<file path="src/rtl/keypad_scanner_if.sv">
// Keypad matrix pins and key-event handshake between the scanner and its consumer.
`timescale 1ns/1ps
interface keypad_scanner_if;
    logic [3:0] o_col;
    logic [3:0] i_row;
    logic [3:0] o_key_code;
    logic       o_key_valid;
    logic       i_key_ready;
    logic       o_key_pressed;
    logic       o_overflow;
    logic       i_clr_overflow;

    modport master (
        output o_col, o_key_code, o_key_valid, o_key_pressed, o_overflow,
        input  i_row, i_key_ready, i_clr_overflow
    );

    modport slave (
        input  o_col, o_key_code, o_key_valid, o_key_pressed, o_overflow,
        output i_row, i_key_ready, i_clr_overflow
    );
endinterface

</file>
<file path="src/rtl/keypad_scanner.sv">
// 4x4 matrix keypad scanner: column strobe, row synchroniser, scan-level
// debounce with ghosting guard, and a small FIFO of key-press codes.
`timescale 1ns/1ps
module keypad_scanner #(
    parameter int SCAN_DIV       = 50000,
    parameter int DEBOUNCE_SCANS = 4,
    parameter int FIFO_DEPTH     = 4
) (
    input  logic             clk,
    input  logic             rst,
    keypad_scanner_if.master kp
);
    localparam int CNT_W = $clog2(SCAN_DIV);
    localparam int STB_W = $clog2(DEBOUNCE_SCANS + 1);
    localparam int PTR_W = $clog2(FIFO_DEPTH);

    typedef enum logic [1:0] {COL0, COL1, COL2, COL3} col_t;
    typedef enum logic [1:0] {K_NONE, K_KEY, K_MULTI} kind_t;
    typedef struct packed {
        kind_t      kind;
        logic [3:0] idx;
    } cand_t;

    localparam cand_t CAND_NONE = '{kind: K_NONE, idx: 4'h0};

    // Hex label of the key at matrix index 4*col+row.
    function automatic logic [3:0] key_label(input logic [3:0] idx);
        case (idx)
            4'd0:    key_label = 4'h1;
            4'd1:    key_label = 4'h4;
            4'd2:    key_label = 4'h7;
            4'd3:    key_label = 4'h0;
            4'd4:    key_label = 4'h2;
            4'd5:    key_label = 4'h5;
            4'd6:    key_label = 4'h8;
            4'd7:    key_label = 4'hF;
            4'd8:    key_label = 4'h3;
            4'd9:    key_label = 4'h6;
            4'd10:   key_label = 4'h9;
            4'd11:   key_label = 4'hE;
            4'd12:   key_label = 4'hA;
            4'd13:   key_label = 4'hB;
            4'd14:   key_label = 4'hC;
            default: key_label = 4'hD;
        endcase
    endfunction

    // Stable-scan counter increment that saturates at the debounce target.
    function automatic logic [STB_W-1:0] sat_inc(input logic [STB_W-1:0] v);
        if (v == STB_W'(DEBOUNCE_SCANS))
            sat_inc = v;
        else
            sat_inc = v + STB_W'(1);
    endfunction

    col_t             state;
    logic [CNT_W-1:0] dwell;
    logic [3:0]       row_p0, row_p1;
    logic [15:0]      raw, raw_next;
    logic             sample, scan_done;

    cand_t            cand, prev_cand, deb;
    logic [STB_W-1:0] stable, stable_nx;
    logic [4:0]       ones;
    logic [3:0]       one_idx;
    logic             accept, press;

    logic [3:0]       mem [FIFO_DEPTH];
    logic [PTR_W:0]   wr_ptr, rd_ptr;
    logic             empty, full, pop, push_ok, drop;

    assign sample    = (dwell == CNT_W'(SCAN_DIV - 1));
    assign scan_done = sample && (state == COL3);

    // Two-flop synchroniser on the asynchronous rows; inverted so 1 = pressed.
    always_ff @(posedge clk or posedge rst) begin
        if (rst) begin
            row_p0 <= 4'h0;
            row_p1 <= 4'h0;
        end else begin
            row_p0 <= ~kp.i_row;
            row_p1 <= row_p0;
        end
    end

    // Column strobe FSM: dwell SCAN_DIV cycles per column, then advance.
    always_ff @(posedge clk or posedge rst) begin
        if (rst) begin
            state    <= COL0;
            dwell    <= '0;
            kp.o_col <= 4'b1110;
        end else if (sample) begin
            dwell <= '0;
            case (state)
                COL0:    begin state <= COL1; kp.o_col <= 4'b1101; end
                COL1:    begin state <= COL2; kp.o_col <= 4'b1011; end
                COL2:    begin state <= COL3; kp.o_col <= 4'b0111; end
                default: begin state <= COL0; kp.o_col <= 4'b1110; end
            endcase
        end else begin
            dwell <= dwell + CNT_W'(1);
        end
    end

    // Raw map including the column being sampled this cycle.
    always_comb begin
        raw_next = raw;
        if (sample)
            raw_next[{state, 2'b00} +: 4] = row_p1;
    end

    // Raw map register, written one column slice per dwell period.
    always_ff @(posedge clk or posedge rst) begin
        if (rst)
            raw <= 16'h0;
        else
            raw <= raw_next;
    end

    // Classify the completed scan as no key, one key, or several keys.
    always_comb begin
        ones    = 5'd0;
        one_idx = 4'h0;
        for (int i = 0; i < 16; i++) begin
            if (raw_next[i]) begin
                ones    = ones + 5'd1;
                one_idx = 4'(i);
            end
        end
        cand = CAND_NONE;
        if (ones == 5'd1)
            cand = '{kind: K_KEY, idx: one_idx};
        else if (ones != 5'd0)
            cand = '{kind: K_MULTI, idx: 4'h0};
    end

    // Debounce decision: accept after enough identical scans; only a new key is a press.
    always_comb begin
        stable_nx = (cand == prev_cand) ? sat_inc(stable) : STB_W'(1);
        accept    = scan_done && (stable_nx == STB_W'(DEBOUNCE_SCANS)) && (cand != deb);
        press     = accept && (cand.kind == K_KEY);
    end

    // Debounce state, updated once per full scan.
    always_ff @(posedge clk or posedge rst) begin
        if (rst) begin
            prev_cand <= CAND_NONE;
            deb       <= CAND_NONE;
            stable    <= '0;
        end else if (scan_done) begin
            prev_cand <= cand;
            stable    <= stable_nx;
            if (accept)
                deb <= cand;
        end
    end

    assign kp.o_key_pressed = (deb.kind == K_KEY);

    assign empty   = (wr_ptr == rd_ptr);
    assign full    = (wr_ptr[PTR_W] != rd_ptr[PTR_W]) &&
                     (wr_ptr[PTR_W-1:0] == rd_ptr[PTR_W-1:0]);
    assign pop     = kp.o_key_valid && kp.i_key_ready;
    assign push_ok = press && (!full || pop);
    assign drop    = press && full && !pop;

    assign kp.o_key_valid = !empty;
    assign kp.o_key_code  = empty ? 4'h0 : mem[rd_ptr[PTR_W-1:0]];

    // FIFO storage; contents are qualified by the pointers, so no reset.
    always_ff @(posedge clk) begin
        if (push_ok)
            mem[wr_ptr[PTR_W-1:0]] <= key_label(cand.idx);
    end

    // FIFO pointers and sticky overflow flag (a set beats a clear).
    always_ff @(posedge clk or posedge rst) begin
        if (rst) begin
            wr_ptr        <= '0;
            rd_ptr        <= '0;
            kp.o_overflow <= 1'b0;
        end else begin
            if (push_ok)
                wr_ptr <= wr_ptr + (PTR_W+1)'(1);
            if (pop)
                rd_ptr <= rd_ptr + (PTR_W+1)'(1);
            if (drop)
                kp.o_overflow <= 1'b1;
            else if (kp.i_clr_overflow)
                kp.o_overflow <= 1'b0;
        end
    end
endmodule
</file>
<file path="src/flat_wrapper.sv">
// flat-port wrapper written by rule: the top's interface ports become plain ports
module keypad_scanner_flat 
#(
    parameter int SCAN_DIV       = 50000,
    parameter int DEBOUNCE_SCANS = 4,
    parameter int FIFO_DEPTH     = 4
)
  (clk, rst, kp_o_col, kp_o_key_code, kp_o_key_valid, kp_o_key_pressed, kp_o_overflow, kp_i_row, kp_i_key_ready, kp_i_clr_overflow);
  keypad_scanner_if kp_i ();
  input  logic clk;
  input  logic rst;
  output wire logic [$bits(kp_i.o_col)-1:0] kp_o_col;
  output wire logic [$bits(kp_i.o_key_code)-1:0] kp_o_key_code;
  output wire logic [$bits(kp_i.o_key_valid)-1:0] kp_o_key_valid;
  output wire logic [$bits(kp_i.o_key_pressed)-1:0] kp_o_key_pressed;
  output wire logic [$bits(kp_i.o_overflow)-1:0] kp_o_overflow;
  input wire logic [$bits(kp_i.i_row)-1:0] kp_i_row;
  input wire logic [$bits(kp_i.i_key_ready)-1:0] kp_i_key_ready;
  input wire logic [$bits(kp_i.i_clr_overflow)-1:0] kp_i_clr_overflow;
  assign kp_o_col = kp_i.o_col;
  assign kp_o_key_code = kp_i.o_key_code;
  assign kp_o_key_valid = kp_i.o_key_valid;
  assign kp_o_key_pressed = kp_i.o_key_pressed;
  assign kp_o_overflow = kp_i.o_overflow;
  assign kp_i.i_row = kp_i_row;
  assign kp_i.i_key_ready = kp_i_key_ready;
  assign kp_i.i_clr_overflow = kp_i_clr_overflow;
  keypad_scanner #(.SCAN_DIV(SCAN_DIV), .DEBOUNCE_SCANS(DEBOUNCE_SCANS), .FIFO_DEPTH(FIFO_DEPTH)) u_core (.clk(clk), .rst(rst), .kp(kp_i));
endmodule
</file>
<file path="config.mk">
export PLATFORM = ihp-sg13g2
export DESIGN_NAME = keypad_scanner_flat
export DESIGN_NICKNAME = d
export VERILOG_FILES = /design/src/rtl/keypad_scanner_if.sv /design/src/rtl/keypad_scanner.sv /design/src/flat_wrapper.sv
export SDC_FILE = /design/constraint.sdc
export NUM_CORES = 1
export LEC_CHECK = 0
export ABC_CLOCK_PERIOD_IN_PS = 4300
export BUFFER_PORTS_ARGS = -buffer_cell sg13g2_buf_2
export CORE_ASPECT_RATIO = 1.4
export CORE_MARGIN = 20
export CORE_UTILIZATION = 35
export CTS_BUF_LIST = sg13g2_buf_4 sg13g2_buf_8
export DETAILED_ROUTE_END_ITERATION = 8
export GPL_TIMING_DRIVEN = 0
export PLACE_DENSITY = 0.57
export SYNTH_ARGS = -nofsm -noshare
export SYNTH_HDL_FRONTEND = slang
export SYNTH_SLANG_ARGS = --single-unit
</file>
<file path="constraint.sdc">
create_clock -name clk -period 4.3 [get_ports clk]
set_input_delay 0.215 -clock clk [delete_from_list [all_inputs] [get_ports clk]]
set_output_delay 0.215 -clock clk [all_outputs]
set_load 0.03 [all_outputs]
</file>
## Word-level counts from Yosys, hierarchy flattened

Memories as Yosys holds them, arrays and structs flattened.
Cells that the tools add are included.

| storage, ports and cells | value |
|---|---|
| register bits | 68 |
| latch bits | 0 |
| RAM bits | 16 |
| memory bits (read-only) | 64 |
| output and inout bits | 11 |
| word-level logic and storage cells | 116 |
| memories kept | 2 |

Memories:

| memory | depth | width | read ports | clocked after Yosys merged registers in | write ports | line | source |
|---|---|---|---|---|---|---|---|
| (no name shown) | 16 | 4 | 1 | 0 | 0 | keypad_scanner.sv:28 | `case (idx)` |
| u_core.mem | 4 | 4 | 1 | 0 | 1 | keypad_scanner.sv:68 | `logic [3:0] mem [FIFO_DEPTH];` |

| operators by class | value |
|---|---|
| $add $sub $neg | 20 |
| multipliers | 0 |
| div/mod/pow operators | 0 |
| magnitude comparators | 0 |
| equality and inequality tests | 14 |
| shift-type cells | 2 |
| muxes and demuxes | 46 |
| bitwise gates (word level) | 1 |
| reductions and logical operators | 17 |

Operator list:

| cell | count |
|---|---|
| 2-to-1 mux 5 bit | 15 |
| adder 5 x 1 -> 5 bit (second input constant) | 14 |
| 2-to-1 mux 4 bit | 10 |
| 2-to-1 mux 16 bit | 2 |
| 2-to-1 mux 3 bit | 6 |
| adder 16 x 1 -> 16 bit (second input constant) | 1 |
| bitwise mux 16 bit | 1 |
| == test 16 bit (second input constant) | 1 |
| variable shift 4 x 6 -> 16 bit (first input constant) | 1 |
| indexed part select 4 x 6 -> 16 bit | 1 |
| 2-to-1 mux 6 bit | 2 |
| case mux 4 bit (3 select lines) | 1 |
| adder 3 x 1 -> 3 bit (second input constant) | 3 |
| logical AND 1 bit | 9 |
| == test 2 x 1 -> 1 bit (second input constant) | 3 |
| == test 3 bit (second input constant) | 2 |
| == test 6 bit | 1 |
| 2-to-1 mux 1 bit | 6 |
| inequality test 6 bit | 1 |
| negation 4 -> 6 bit | 1 |
| case mux 2 bit (3 select lines) | 1 |
| == test 5 x 1 -> 1 bit (second input constant) | 1 |
| nonzero test 5 bit | 1 |
| == test 2 bit (second input constant) | 2 |
| 11 further kinds | 14 |

## Logic depth before layout (Yosys ltp)

Gate-level depths: netlist of run 1.

| depth | value |
|---|---|
| depth after elaboration | 47 |
| gate-level depth with buffers | 25 |
| depth with buffers taken out | 19 |

## Worst setup path before layout of run 1

Ideal clock, no wire load.

| timing path | value |
|---|---|
| path type | reg2reg |
| start | reg u_core.dwell[1] |
| end | mem u_core.mem[3][0] |
| data arrival time | 3291 ps |
| required time | 4178 ps |
| setup slack | 887 ps |
| stages on the path, launching flop included | 24 |
| period minus slack after synthesis | 3413 ps |
| cells stage by stage | dfrbpq_1 > nand4_1 > or4_1 > buf_4 > nor3_1 > buf_2 > nand3b_1 > buf_1 > buf_1 > o21ai_1 > or4_1 > nand4_1 > xnor2_1 > xor2_1 > mux2_2 > a221oi_1 > buf_2 > nand3_1 > and3_1 > a221oi_1 > buf_2 > and4_1 > buf_4 > mux2_1 |

| on the way | value |
|---|---|
| longest elaborated chain between the ends | 45 |
| elaborated cells between the ends (all ways) | 66 |
| those cells by class | 15 x add/sub; 6 x eq/ne; 38 x mux; 6 x reduce/logical; 1 x memory |

RTL lines:

| element | line | source |
|---|---|---|
| start: declaration | keypad_scanner.sv:57 | `logic [CNT_W-1:0] dwell;` |
| start signal: assignment | keypad_scanner.sv:101 | `dwell <= dwell + CNT_W'(1);` |
| == test 16 bit (*) | keypad_scanner.sv:72 | `assign sample = (dwell == CNT_W'(SCAN_DIV - 1));` |
| 2-to-1 mux 16 bit | keypad_scanner.sv:108 | `if (sample)` |
| 2-to-1 mux 1 bit | keypad_scanner.sv:125 | `if (raw_next[i]) begin` |
| adder 1 x 1 -> 2 bit | keypad_scanner.sv:126 | `ones = ones + 5'd1;` |
| 2-to-1 mux 5 bit | keypad_scanner.sv:125 |  |
| adder 5 x 1 -> 5 bit | keypad_scanner.sv:126 |  |
| 2-to-1 mux 5 bit | keypad_scanner.sv:125 |  |
| adder 5 x 1 -> 5 bit | keypad_scanner.sv:126 |  |
| [... 28 more ...] | n/a |  |
| == test 6 bit | keypad_scanner.sv:139 | `stable_nx = (cand == prev_cand) ? sat_inc(stable) : STB_W'(1);` |
| 2-to-1 mux 3 bit | keypad_scanner.sv:139 |  |
| == test 3 bit | keypad_scanner.sv:140 | `accept = scan_done && (stable_nx == STB_W'(DEBOUNCE_SCANS)) && (cand != deb);` |
| logical AND 1 bit (2 in series) | keypad_scanner.sv:140 |  |
| logical AND 1 bit | keypad_scanner.sv:141 | `press = accept && (cand.kind == K_KEY);` |
| logical AND 1 bit | keypad_scanner.sv:164 | `assign push_ok = press && (!full \|\| pop);` |
| 2-to-1 mux 1 bit | keypad_scanner.sv:172 | `if (push_ok)` |
| 2-to-1 mux 1 bit (implied by the code) | keypad_scanner.sv:173 | `mem[wr_ptr[PTR_W-1:0]] <= key_label(cand.idx);` |
| end: declaration | keypad_scanner.sv:68 |  |

Every way passes the cells marked *; elsewhere a longest branch is shown, timed or not. The select of a mux whose other input is x is not followed.

## Worst setup path after layout of run 1

| timing path | value |
|---|---|
| start | reg u_core.dwell[0] |
| end | mem u_core.mem[0][1] |

| on the way | value |
|---|---|
| elaborated cells between the ends (all ways) | 66 |
| those cells by class | 15 x add/sub; 6 x eq/ne; 38 x mux; 6 x reduce/logical; 1 x memory |

RTL lines:

| element | line | source |
|---|---|---|
| == test 16 bit (*) | keypad_scanner.sv:72 |  |
| 2-to-1 mux 16 bit (*) | keypad_scanner.sv:108 |  |
| named net u_core.raw_next[5] | keypad_scanner.sv:59 | `logic [15:0] raw, raw_next;` |
| 2-to-1 mux 5 bit | keypad_scanner.sv:125 |  |
| adder 5 x 1 -> 5 bit | keypad_scanner.sv:126 |  |
| 2-to-1 mux 5 bit | keypad_scanner.sv:125 |  |
| adder 5 x 1 -> 5 bit | keypad_scanner.sv:126 |  |
| 2-to-1 mux 5 bit | keypad_scanner.sv:125 |  |
| [... 19 more ...] | n/a |  |
| == test 6 bit | keypad_scanner.sv:139 |  |
| 2-to-1 mux 3 bit | keypad_scanner.sv:139 |  |
| == test 3 bit | keypad_scanner.sv:140 |  |
| logical AND 1 bit (2 in series) | keypad_scanner.sv:140 |  |
| logical AND 1 bit | keypad_scanner.sv:141 |  |
| logical AND 1 bit | keypad_scanner.sv:164 |  |
| 2-to-1 mux 1 bit | keypad_scanner.sv:172 |  |
| 2-to-1 mux 1 bit (implied by the code) | keypad_scanner.sv:173 |  |

The timed path passes the listed nets; every way through them passes the cells marked *. The select of a mux whose other input is x is not followed.

==> flow_metrics.env, run 1 <==
export IMPL_path_common_cell="buf_2"
export IMPL_violations="max-fanout violations"
export IMPL_worstPathBufferInverterCount=7
export IMPL_fanout_violations=1
export IMPL_grt_pass1_wl_um=32500
export IMPL_grt_max_degree=17
export IMPL_drt_initial_drc_count=389
export IMPL_worstHoldPathCells=2
export IMPL_root_buffer="buf_8"
export IMPL_crit_end="u_core.mem[0][1]"
export IMPL_io_pins=19
export IMPL_h_tree_depth=4
export IMPL_slew_headroom=0.817
export IMPL_fin_crit_sh=0.916
export IMPL_antenna_left=0
export IMPL_critPathMaxStageDelay_ps=260
export IMPL_cts_tree="built"
export IMPL_status="finished, violations left"
export IMPL_totalWireLength_um=20600
export IMPL_cts_sinks=84
export IMPL_drive_above_1_share=0.0803
export IMPL_clock_skew_ps=3.99
export IMPL_grt_overflow_total=0
export IMPL_cp_num_cells=23
export IMPL_max_slew_worst_pin_slew_ps=460
export IMPL_hold_buffers=0
export IMPL_hold_class="in2reg"
export IMPL_vdd_drop_max_uv=2390
export IMPL_synthesis_area_sq_um=10500
export IMPL_p_leak_uw=1.13
export IMPL_ys_seq_elements=84
export IMPL_syn_area_per_cell_sq_um=15.1
export IMPL_tapCellCount=0
export IMPL_nets=807
export IMPL_critPathLaunch="u_core.dwell[0]"
export IMPL_fp_dieW_um=186
export IMPL_diodes=0
export IMPL_crit_path_top_delay_cell="xor2_1"
export IMPL_worstPathCellList="nand4_1 > buf_1 > nor4_2 > nand4_1 > buf_4 > buf_2 > mux2_1 > inv_2 > nor4_1 > o21ai_1 > a21oi_2 > xnor2_1 > xor2_1 > mux2_2 > a221oi_1 > buf_4 > nand3_1 > and3_1 > a221oi_1 > buf_2 > and4_1 > buf_2 > mux2_1"
export IMPL_worstPathArrival_ps=4050
export IMPL_antenna_found_initial=0
export IMPL_synth_warnings=1
export IMPL_die_height_um=245
export IMPL_synthToLayoutAreaGrowth_pct=10.9
export IMPL_crit_family="simple AND/OR/NAND/NOR gates"
export IMPL_crit_type="reg2reg"
export IMPL_start_kind="flip-flop"
export IMPL_gp_congestion=0.475
export IMPL_setup_tns_ps=0
export IMPL_clk_pin_slew_ps=30
export IMPL_final_cell_mix="buf_1, dfrbpq_1, inv_1"
export IMPL_die_area_sq_um=45700
export IMPL_setup_viol=0
export IMPL_syn_inst=696
export IMPL_clk_latency_ps=230
export IMPL_rr_worst_depth=23
export IMPL_placementRows=53
export IMPL_route_detailed_drc=0
export IMPL_synth_main_ff_cell="dfrbpq_1"
export IMPL_post_route_min_period_ps=3940
export IMPL_vias=5225
export IMPL_dr_pass1_iters=4
export IMPL_portBuffers=18
export IMPL_max_freq_ghz=0.254
export IMPL_worstSetupEndpointType="flip-flop"
export IMPL_avgViaCountPerCell=6.46
export IMPL_synth_distinct_cells=36
export IMPL_track_usage=0.0619
export IMPL_slew_viol_final=0
export IMPL_ctsLongestPathBuffers=2
export IMPL_rr_startpoint="u_core.dwell[0]"
export IMPL_r2r_setup_slack_ps=360
export IMPL_layout_commonest_cell="buf_1"
export IMPL_hpwlAfterDp_um=16100
export IMPL_wl_per_cell_um=25.5
export IMPL_required_ps=4410
export IMPL_coreArea_sq_um=29200
export IMPL_worstReg2RegEnd="u_core.mem[0][1]"
export IMPL_crit_fanout=8
export IMPL_powerDensity_nw_per_um2=136
export IMPL_cts_buffers=17
export IMPL_power_uw=1590
export IMPL_seq_area_frac_synth=0.392
export IMPL_hold_viol_final=0
export IMPL_start_util=0.359
export IMPL_cap_violations=0
export IMPL_grt_pass1_vias=5008
-- cell usage after synthesis (2+ instances only) --
| cell | n | area, sq um |
|---|---|---|
| and3_1 | 9 | 114 |
| mux4_1 | 4 | 152 |
| a22oi_1 | 11 | 119 |
| a21oi_2 | 2 | 29.0 |
| and4_1 | 10 | 145 |
| o21ai_1 | 52 | 472 |
| a21o_1 | 17 | 216 |
| or2_1 | 19 | 172 |
| nor3_1 | 15 | 136 |
| a221oi_1 | 12 | 174 |
| dfrbpq_1 | 84 | 4120 |
| nand3b_1 | 4 | 50.8 |
| xor2_1 | 17 | 247 |
| or4_1 | 4 | 58.1 |
| buf_2 | 12 | 109 |
| nand3_1 | 36 | 327 |
| nand2_1 | 54 | 392 |
| and2_1 | 14 | 127 |
| mux2_1 | 53 | 962 |
| nor4_1 | 13 | 142 |
| a21oi_1 | 32 | 290 |
| inv_1 | 49 | 267 |
| nand2b_1 | 12 | 109 |
| buf_1 | 37 | 269 |
| nor2_1 | 54 | 392 |
| xnor2_1 | 35 | 508 |
| nor2b_1 | 8 | 72.6 |
| buf_4 | 6 | 87.1 |
| nand4_1 | 14 | 152 |
-- cell type report --
class | instances | area [sq um]
clock inverters | 12 | 65.3
flip-flops and latches | 84 | 4120
fillers | 1904 | 17600
multi-input cells | 505 | 5650
repair buffers | 69 | 544
tie cells | 16 | 116
clock buffers | 17 | 401
inverters | 51 | 292
plain buffers | 55 | 470
-- where the power goes --
part	switching (uW)	internal (uW)	total (uW)
Combinational	23.0	9.81	32.9
Sequential	1.05	1050	1050
Clock	208	296	505
Total	232	1350	1590
-- routing by layer --
layer | wire, um | vias to the layer above | GRT usage
Metal5 | 0 | - | 0
Metal4 | 823 | 0 | 0
Metal3 | 7940 | 128 | 0.0863
Metal2 | 11800 | 2418 | 0.169
Metal1 | - | 2679 | -
-- how the worst min path moves through the flow --
stage,startpoint,to,slack (ps)
2_1_floorplan,u_core.row_p0[0],u_core.row_p1[0],180
4_1_cts,kp_i_row[0],u_core.row_p0[0],60
3_5_place_dp,u_core.row_p0[3],u_core.row_p1[3],180
6_report,kp_i_row[0],u_core.row_p0[0],90
5_1_grt,kp_i_row[0],u_core.row_p0[0],50
3_3_place_gp,u_core.row_p0[2],u_core.row_p1[2],180
-- cells by family after synthesis --
| family | count (synthesis) | share of synthesized area |
|---|---|---|
| compound gates | 126 | 0.124 |
| mux | 58 | 0.108 |
| other cells | 1 | 0.000691 |
| buf+inv | 106 | 0.0720 |
| xor+xnor | 52 | 0.0718 |
| simple gates | 269 | 0.232 |
| flops | 84 | 0.392 |
-- repair_timing --
action,CTS,global route
pin swaps,1,8
setup buffers,0,16
gates resized for setup,1,6
endpoints found under the setup margin,4,27
-- flip-flops by register name, indices dropped and copies added, names as in the netlist --
name and cells:
u_core.raw 16, u_core.row_p1 4, u_core.kp.o_overflow 1, u_core.rd_ptr 3
u_core.deb 6, u_core.mem 16, u_core.stable 3, u_core.row_p0 4
u_core.wr_ptr 3, u_core.prev_cand 6, u_core.kp.o_col 4, u_core.dwell 16
u_core.state 2
-- stage by stage --
step           setup slack [ps]  area, sq um  hold WS, ps  cells   util
2_1_floorplan               887        10600          184    711      -
3_3_place_gp                206        10800          185    729  0.369
3_5_place_dp               1.04        11000          184    764  0.377
4_1_cts                    10.7        11500         59.6    793  0.394
5_1_grt                   -28.5        11700         54.8    809  0.399
6_report                    360        11700         85.7    809  0.399
Power figures use the tool's default switching activity.
==> run 2: changes to the inputs <==
ABC_AREA = 1   (was unset)
PLACE_DENSITY = 0.58   (was 0.57)
REMOVE_ABC_BUFFERS = 1   (was unset)
==> flow_metrics.env, run 2 <==
export IMPL_status="finished, violations left"
export IMPL_violations="max-fanout violations, negative setup slack"
export IMPL_tapCellCount=0
export IMPL_critPathMaxStageDelay_ps=200
export IMPL_wl_metal4_um=853
export IMPL_synthesis_area_sq_um=8840
export IMPL_worstReg2RegEnd="u_core.mem[1][2]"
export IMPL_multiInputGateArea_sq_um=4300
export IMPL_dr_pass1_iters=5
export IMPL_holdPathEnd="u_core.row_p0[1]"
export IMPL_cts_buffers=17
export IMPL_wirelength_metal2_um=9730
export IMPL_synth_warnings=1
export IMPL_num_fill_cells=1556
export IMPL_synthDominantCellAreaShare=0.466
export IMPL_start_util=0.356
export IMPL_crit_fanout=8
export IMPL_whs_ps=88.7
export IMPL_syn_inst=645
export IMPL_crit_type="reg2reg"
export IMPL_crit_path_top_delay_cell="dfrbpq_1"
export IMPL_die_area_sq_um=39700
export IMPL_vias=4640
export IMPL_vdd_drop_max_uv=2260
export IMPL_fin_crit_sh=1.06
export IMPL_syn_area_per_cell_sq_um=13.7
export IMPL_fanout_violations=1
export IMPL_placementRows=49
export IMPL_ys_seq_elements=84
export IMPL_synth_largest_area_cell="dfrbpq_1"
export IMPL_clock_skew_ps=4.83
export IMPL_root_buffer="buf_8"
export IMPL_grtUsagemetal4=0.00288
export IMPL_seq_area_frac_synth=0.466
export IMPL_drt_initial_drc_count=220
export IMPL_clk_pin_slew_ps=30
export IMPL_min_from="kp_i_row[1]"
export IMPL_synth_most_common_cell="nand2_1"
export IMPL_avgViaCountPerCell=5.59
export IMPL_h_tree_depth=4
export IMPL_grt_util_metal3=0.0822
export IMPL_rr_startpoint="u_core.dwell[6]"
export IMPL_cts_sinks=84
export IMPL_path_common_cell="buf_1"
export IMPL_start_kind="flip-flop"
export IMPL_grt_max_degree=17
export IMPL_pwr_share_seq=0.632
export IMPL_worstHoldPathCells=2
export IMPL_wl_per_cell_um=20.5
export IMPL_max_freq_ghz=0.220
export IMPL_totalWireLength_um=17000
export IMPL_grt_pass1_wl_um=27500
export IMPL_io_pins=19
export IMPL_p_int_uw=1410
export IMPL_synth_distinct_cells=30
export IMPL_nets=828
export IMPL_slew_headroom=0.849
export IMPL_max_slew_worst_pin_slew_ps=378
export IMPL_worstPathArrival_ps=4650
export IMPL_rr_worst_depth=56
export IMPL_cts_tree="built"
export IMPL_powerDensity_nw_per_um2=157
export IMPL_hold_class="in2reg"
export IMPL_cap_violations=0
export IMPL_drive_above_1_share=0.201
export IMPL_post_route_min_period_ps=4540
export IMPL_setup_viol=24
export IMPL_hold_viol_final=0
export IMPL_slew_viol_final=0
export IMPL_use_metal2=0.162
export IMPL_route_detailed_drc=0
export IMPL_wl_metal3_um=6460
export IMPL_antenna_found_initial=0
export IMPL_synthTopCellsByCount="nand2_1, dfrbpq_1, inv_1, nand3_1, nor2_1"
export IMPL_netSwitchingFraction=0.177
export IMPL_fp_dieW_um=174
export IMPL_layout_commonest_cell="buf_1"
export IMPL_hpwlAfterDp_um=11600
export IMPL_synthToLayoutAreaGrowth_pct=22.9
export IMPL_gp_congestion=0.469
export IMPL_clkPwrFrac=0.299
export IMPL_track_usage=0.0590
export IMPL_clk_latency_ps=230
export IMPL_portBuffers=18
export IMPL_diodes=0
export IMPL_synth_area_top_cells="dfrbpq_1, nand2_1, nand3_1"
export IMPL_r2r_setup_slack_ps=-240
export IMPL_combPwrFrac=0.069
export IMPL_rsz0062_at_grt="true"
export IMPL_final_core_util=0.438
export IMPL_seq_area_sq_um=4130
export IMPL_die_height_um=228
export IMPL_final_cell_mix="buf_1, nand2_1, inv_1"
export IMPL_setup_slack_ps=-240
export IMPL_required_ps=4410
export IMPL_synth_main_ff_cell="dfrbpq_1"
export IMPL_busiest_layer="Metal2"
export IMPL_worstSetupEndpointType="flip-flop"
export IMPL_p_switching_uw=303
export IMPL_p_leak_uw=0.919
export IMPL_grt_pass1_vias=4570
export IMPL_grt_overflow_total=0
export IMPL_antenna_left=0
export IMPL_coreArea_sq_um=24800
export IMPL_ctsLongestPathBuffers=2
## run 2: changes by cell type in the layout (fill, tap and decap cells not counted), moves of 17 or more
cell and change:
xnor2_1 -17, nand2_2 +64, or2_1 -19, nand3_1 +31
nand2_1 +53, inv_1 +31, buf_1 +33, mux2_1 -52
nor2_2 +17
## run 2: final cells by class
class | instances | area share
tie cells | 16 | 0.0107
inverters | 86 | 0.0441
clock inverters | 12 | 0.00601
repair buffers | 159 | 0.126
multi-input cells | 456 | 0.396
clock buffers | 17 | 0.0369
flip-flops and latches | 84 | 0.380
## run 2: stage by stage
stage | setup TNS (ps) | instance area (sq um) | cells | power, uW | setup WS, ps
after floorplan | 0 | 8750 | 642 | 1170 | 167
after global placement | -22460 | 8920 | 660 | 1200 | -985
after detailed placement | -20350 | 9100 | 685 | 1210 | -897
after CTS | 0 | 10500 | 811 | 1720 | 0.937
after global routing | -13580 | 10900 | 830 | 1770 | -610
final | -4120 | 10900 | 830 | 1710 | -240
## run 2: cell families (layout without fill, tap and decap cells)
kind of cell | after synthesis | after routing | synth area share
simple gates | 352 | 352 | 0.329
other cells | 1 | 16 | 0.000821
flops | 84 | 84 | 0.466
compound gates | 74 | 74 | 0.0799
buf+inv | 104 | 274 | 0.0753
xor+xnor | 29 | 29 | 0.0476
mux | 1 | 1 | 0.00205
## run 2: critical path, delay by kind of cell, from the launching register on
family | cells | cell delay (ps)
and+or+nand+nor | 14 | 1230
DFF | 1 | 200
buffers and inverters | 42 | 3000
## run 2: worst max-delay path by stage
stage	cells after the start	slack, ps	endpoint	startpoint
detailed placement	35	-900	u_core.mem[2][0]	u_core.dwell[0]
CTS	46	0.9	u_core.mem[1][2]	u_core.dwell[14]
global route	43	-610	u_core.mem[0][2]	u_core.dwell[14]
floorplan	35	170	u_core.mem[0][0]	u_core.dwell[0]
global placement	33	-980	u_core.mem[3][2]	u_core.dwell[0]
finish	56	-240	u_core.mem[1][2]	u_core.dwell[6]
## run 2: timing repair
item	4_1_cts	5_1_grt
hold endpoints to repair	0	0
hold buffers	0	0
endpoints found under the setup margin	29	29
resized for setup	38	65
setup buffers	98	35
pin swaps	29	50
## run 2: power groups by stage
stage	Clock, uW	Combinational, uW	Sequential, uW
finish	511	118	1080
global route	555	131	1080
CTS	523	119	1080
detailed placement	0	118	1090
global placement	0	100	1100
floorplan	0	70.0	1100
## run 2: routing by layer
metal / vias up / share of wire
Metal1: 2454 / -
Metal2: 2067 / 0.57
Metal3: 119 / 0.38
Metal4: 0 / 0.050
Metal5: - / 0
==> run 3: changes to the inputs <==
ABC_AREA = unset   (was 1)
CTS_CLUSTER_SIZE = 6   (was unset)
PLACE_DENSITY = 0.57   (was 0.58)
==> flow_metrics.env, run 3 (synthesis gave the netlist of run 1 again) <==
export IMPL_status="finished, violations left"
export IMPL_violations="max-fanout violations"
export IMPL_grt_pass1_wl_um=33200
export IMPL_cts_buffers=17
export IMPL_grt_max_degree=17
export IMPL_worstPathArrival_ps=4150
export IMPL_root_buffer="buf_8"
export IMPL_slew_headroom=0.805
export IMPL_final_cell_mix="dfrbpq_1, buf_1, inv_1"
export IMPL_drive_above_1_share=0.0797
export IMPL_clk_pin_slew_ps=30
export IMPL_io_pins=19
export IMPL_holdPathEnd="u_core.row_p0[1]"
export IMPL_max_freq_ghz=0.248
export IMPL_tapCellCount=0
export IMPL_drt_initial_drc_count=309
export IMPL_vdd_drop_max_uv=3570
export IMPL_start_kind="flip-flop"
export IMPL_min_from="kp_i_row[1]"
export IMPL_ctsLongestPathBuffers=2
export IMPL_track_usage=0.0629
export IMPL_clock_skew_ps=5.76
export IMPL_grt_pass1_vias=5105
export IMPL_post_route_min_period_ps=4030
export IMPL_h_tree_depth=4
export IMPL_setup_viol=0
export IMPL_slew_viol_final=0
export IMPL_cts_sinks=84
export IMPL_layout_commonest_cell="dfrbpq_1"
export IMPL_gp_congestion=0.467
export IMPL_required_ps=4420
export IMPL_p_leak_uw=1.16
export IMPL_rr_startpoint="u_core.dwell[4]"
export IMPL_crit_path_top_delay_cell="or4_1"
export IMPL_fp_dieW_um=186
export IMPL_fanout_violations=1
export IMPL_multiInputGateArea_sq_um=5690
export IMPL_placementRows=53
export IMPL_portBuffers=18
export IMPL_worstSetupEndpointType="flip-flop"
export IMPL_stdcell_count=790
export IMPL_rr_worst_depth=22
export IMPL_hold_class="in2reg"
export IMPL_die_height_um=245
export IMPL_hold_viol_final=0
export IMPL_antenna_found_initial=0
export IMPL_start_util=0.359
export IMPL_crit_fanout=8
export IMPL_avgViaCountPerCell=6.80
export IMPL_worstPathCellList="or2_1 > or4_1 > or4_1 > mux2_2 > inv_8 > xnor2_1 > xnor2_1 > xnor2_1 > o21ai_1 > and4_1 > mux2_2 > a221oi_1 > buf_2 > buf_2 > buf_1 > a21o_1 > and3_1 > a221oi_1 > buf_4 > buf_2 > and4_2 > mux2_1"
export IMPL_max_slew_worst_pin_slew_ps=490
export IMPL_die_area_sq_um=45700
export IMPL_dr_pass1_iters=5
export IMPL_synthToLayoutAreaGrowth_pct=9.46
export IMPL_totalWireLength_um=21100
export IMPL_powerDensity_nw_per_um2=138
export IMPL_critPathMaxStageDelay_ps=340
export IMPL_vias=5369
export IMPL_r2r_setup_slack_ps=270
export IMPL_worstHoldPathCells=2
export IMPL_coreArea_sq_um=29200
export IMPL_num_fill_cells=1852
export IMPL_whs_ps=81.9
export IMPL_antenna_left=0
export IMPL_diodes=0
export IMPL_worstReg2RegEnd="u_core.mem[3][3]"
export IMPL_crit_type="reg2reg"
export IMPL_clk_latency_ps=230
export IMPL_hpwlAfterDp_um=16100
export IMPL_fin_crit_sh=0.938
export IMPL_route_detailed_drc=0
export IMPL_seq_area_sq_um=4120
export IMPL_wl_per_cell_um=26.7
export IMPL_cap_violations=0
export IMPL_nets=788
export IMPL_grt_overflow_total=0
export IMPL_dp_cells=721
export IMPL_cts_tree="built"
run 3: changes by cell type in the layout (fill, tap and decap cells not counted), sizes merged, moves of 10 or more:
cell	change
nand2	-117
buf	-54
mux2	+53
inv	-35
nand3	-31
or2	+19
xnor2	+17
a21o	+14
nor4	+13
and2	+12
o21ai	+12
nand4	+11
a22oi	+10
and4	+10
run 3: layer usage:
layer | routed length (um) | up-vias | GRT usage
Metal5 | 4 | - | 0
Metal1 | - | 2631 | -
Metal4 | 1720 | 2 | 0.00371
Metal2 | 11600 | 2436 | 0.173
Metal3 | 7840 | 300 | 0.0836
run 3: power by group:
| group | internal, uW | switching (uW) |
|---|---|---|
| clock | 296 | 213 |
| sequential | 1050 | 0.954 |
| combinational | 9.67 | 23.5 |
| total | 1350 | 237 |
run 3: how the worst max path moves through the flow:
stage | startpoint | endpoint
after floorplan | u_core.dwell[1] | u_core.mem[3][1]
after global placement | u_core.dwell[0] | u_core.mem[3][3]
after detailed placement | u_core.dwell[0] | u_core.mem[3][0]
after CTS | u_core.dwell[0] | u_core.mem[1][0]
after global routing | u_core.dwell[0] | u_core.mem[3][3]
final | u_core.dwell[4] | u_core.mem[3][3]
run 3: layout make-up:
cell class,instances,share of cell area
multi-input cells,505,0.494
inverters,51,0.0254
flip-flops and latches,84,0.358
tie cells,16,0.0101
clock buffers,17,0.0349
repair buffers,105,0.0719
clock inverters,12,0.00568
run 3: critical path: cells and delay by family, from the launching register on:
family / cells / cell delay, ps
and+or+nand+nor: 6 / 1330
buffers and inverters: 6 / 640
xor gates and xnor gates: 3 / 600
muxes: 3 / 590
AOI/OAI and AO/OA: 4 / 570
DFF: 1 / 220
run 3: timing repair:
| item | 4_1_cts | 5_1_grt |
|---|---|---|
| hold buffers | 0 | 0 |
| hold endpoints to repair | 0 | 0 |
| pin swaps | 7 | 14 |
| endpoints found under the setup margin | 26 | 19 |
| setup buffers | 16 | 24 |
| gates resized for setup | 6 | 11 |
run 3: through the flow:
stage	TNS (ps)	util	area, sq um	total power (uW)	setup slack (ps)
CTS	0	0.386	11300	1610	17.0
finish	0	0.393	11500	1590	268
detailed placement	-11790	0.365	10700	1090	-714
floorplan	-1740	-	10200	1080	-145
global route	-2.39	0.393	11500	1640	-2.39
global placement	-33790	0.353	10300	1090	-1440
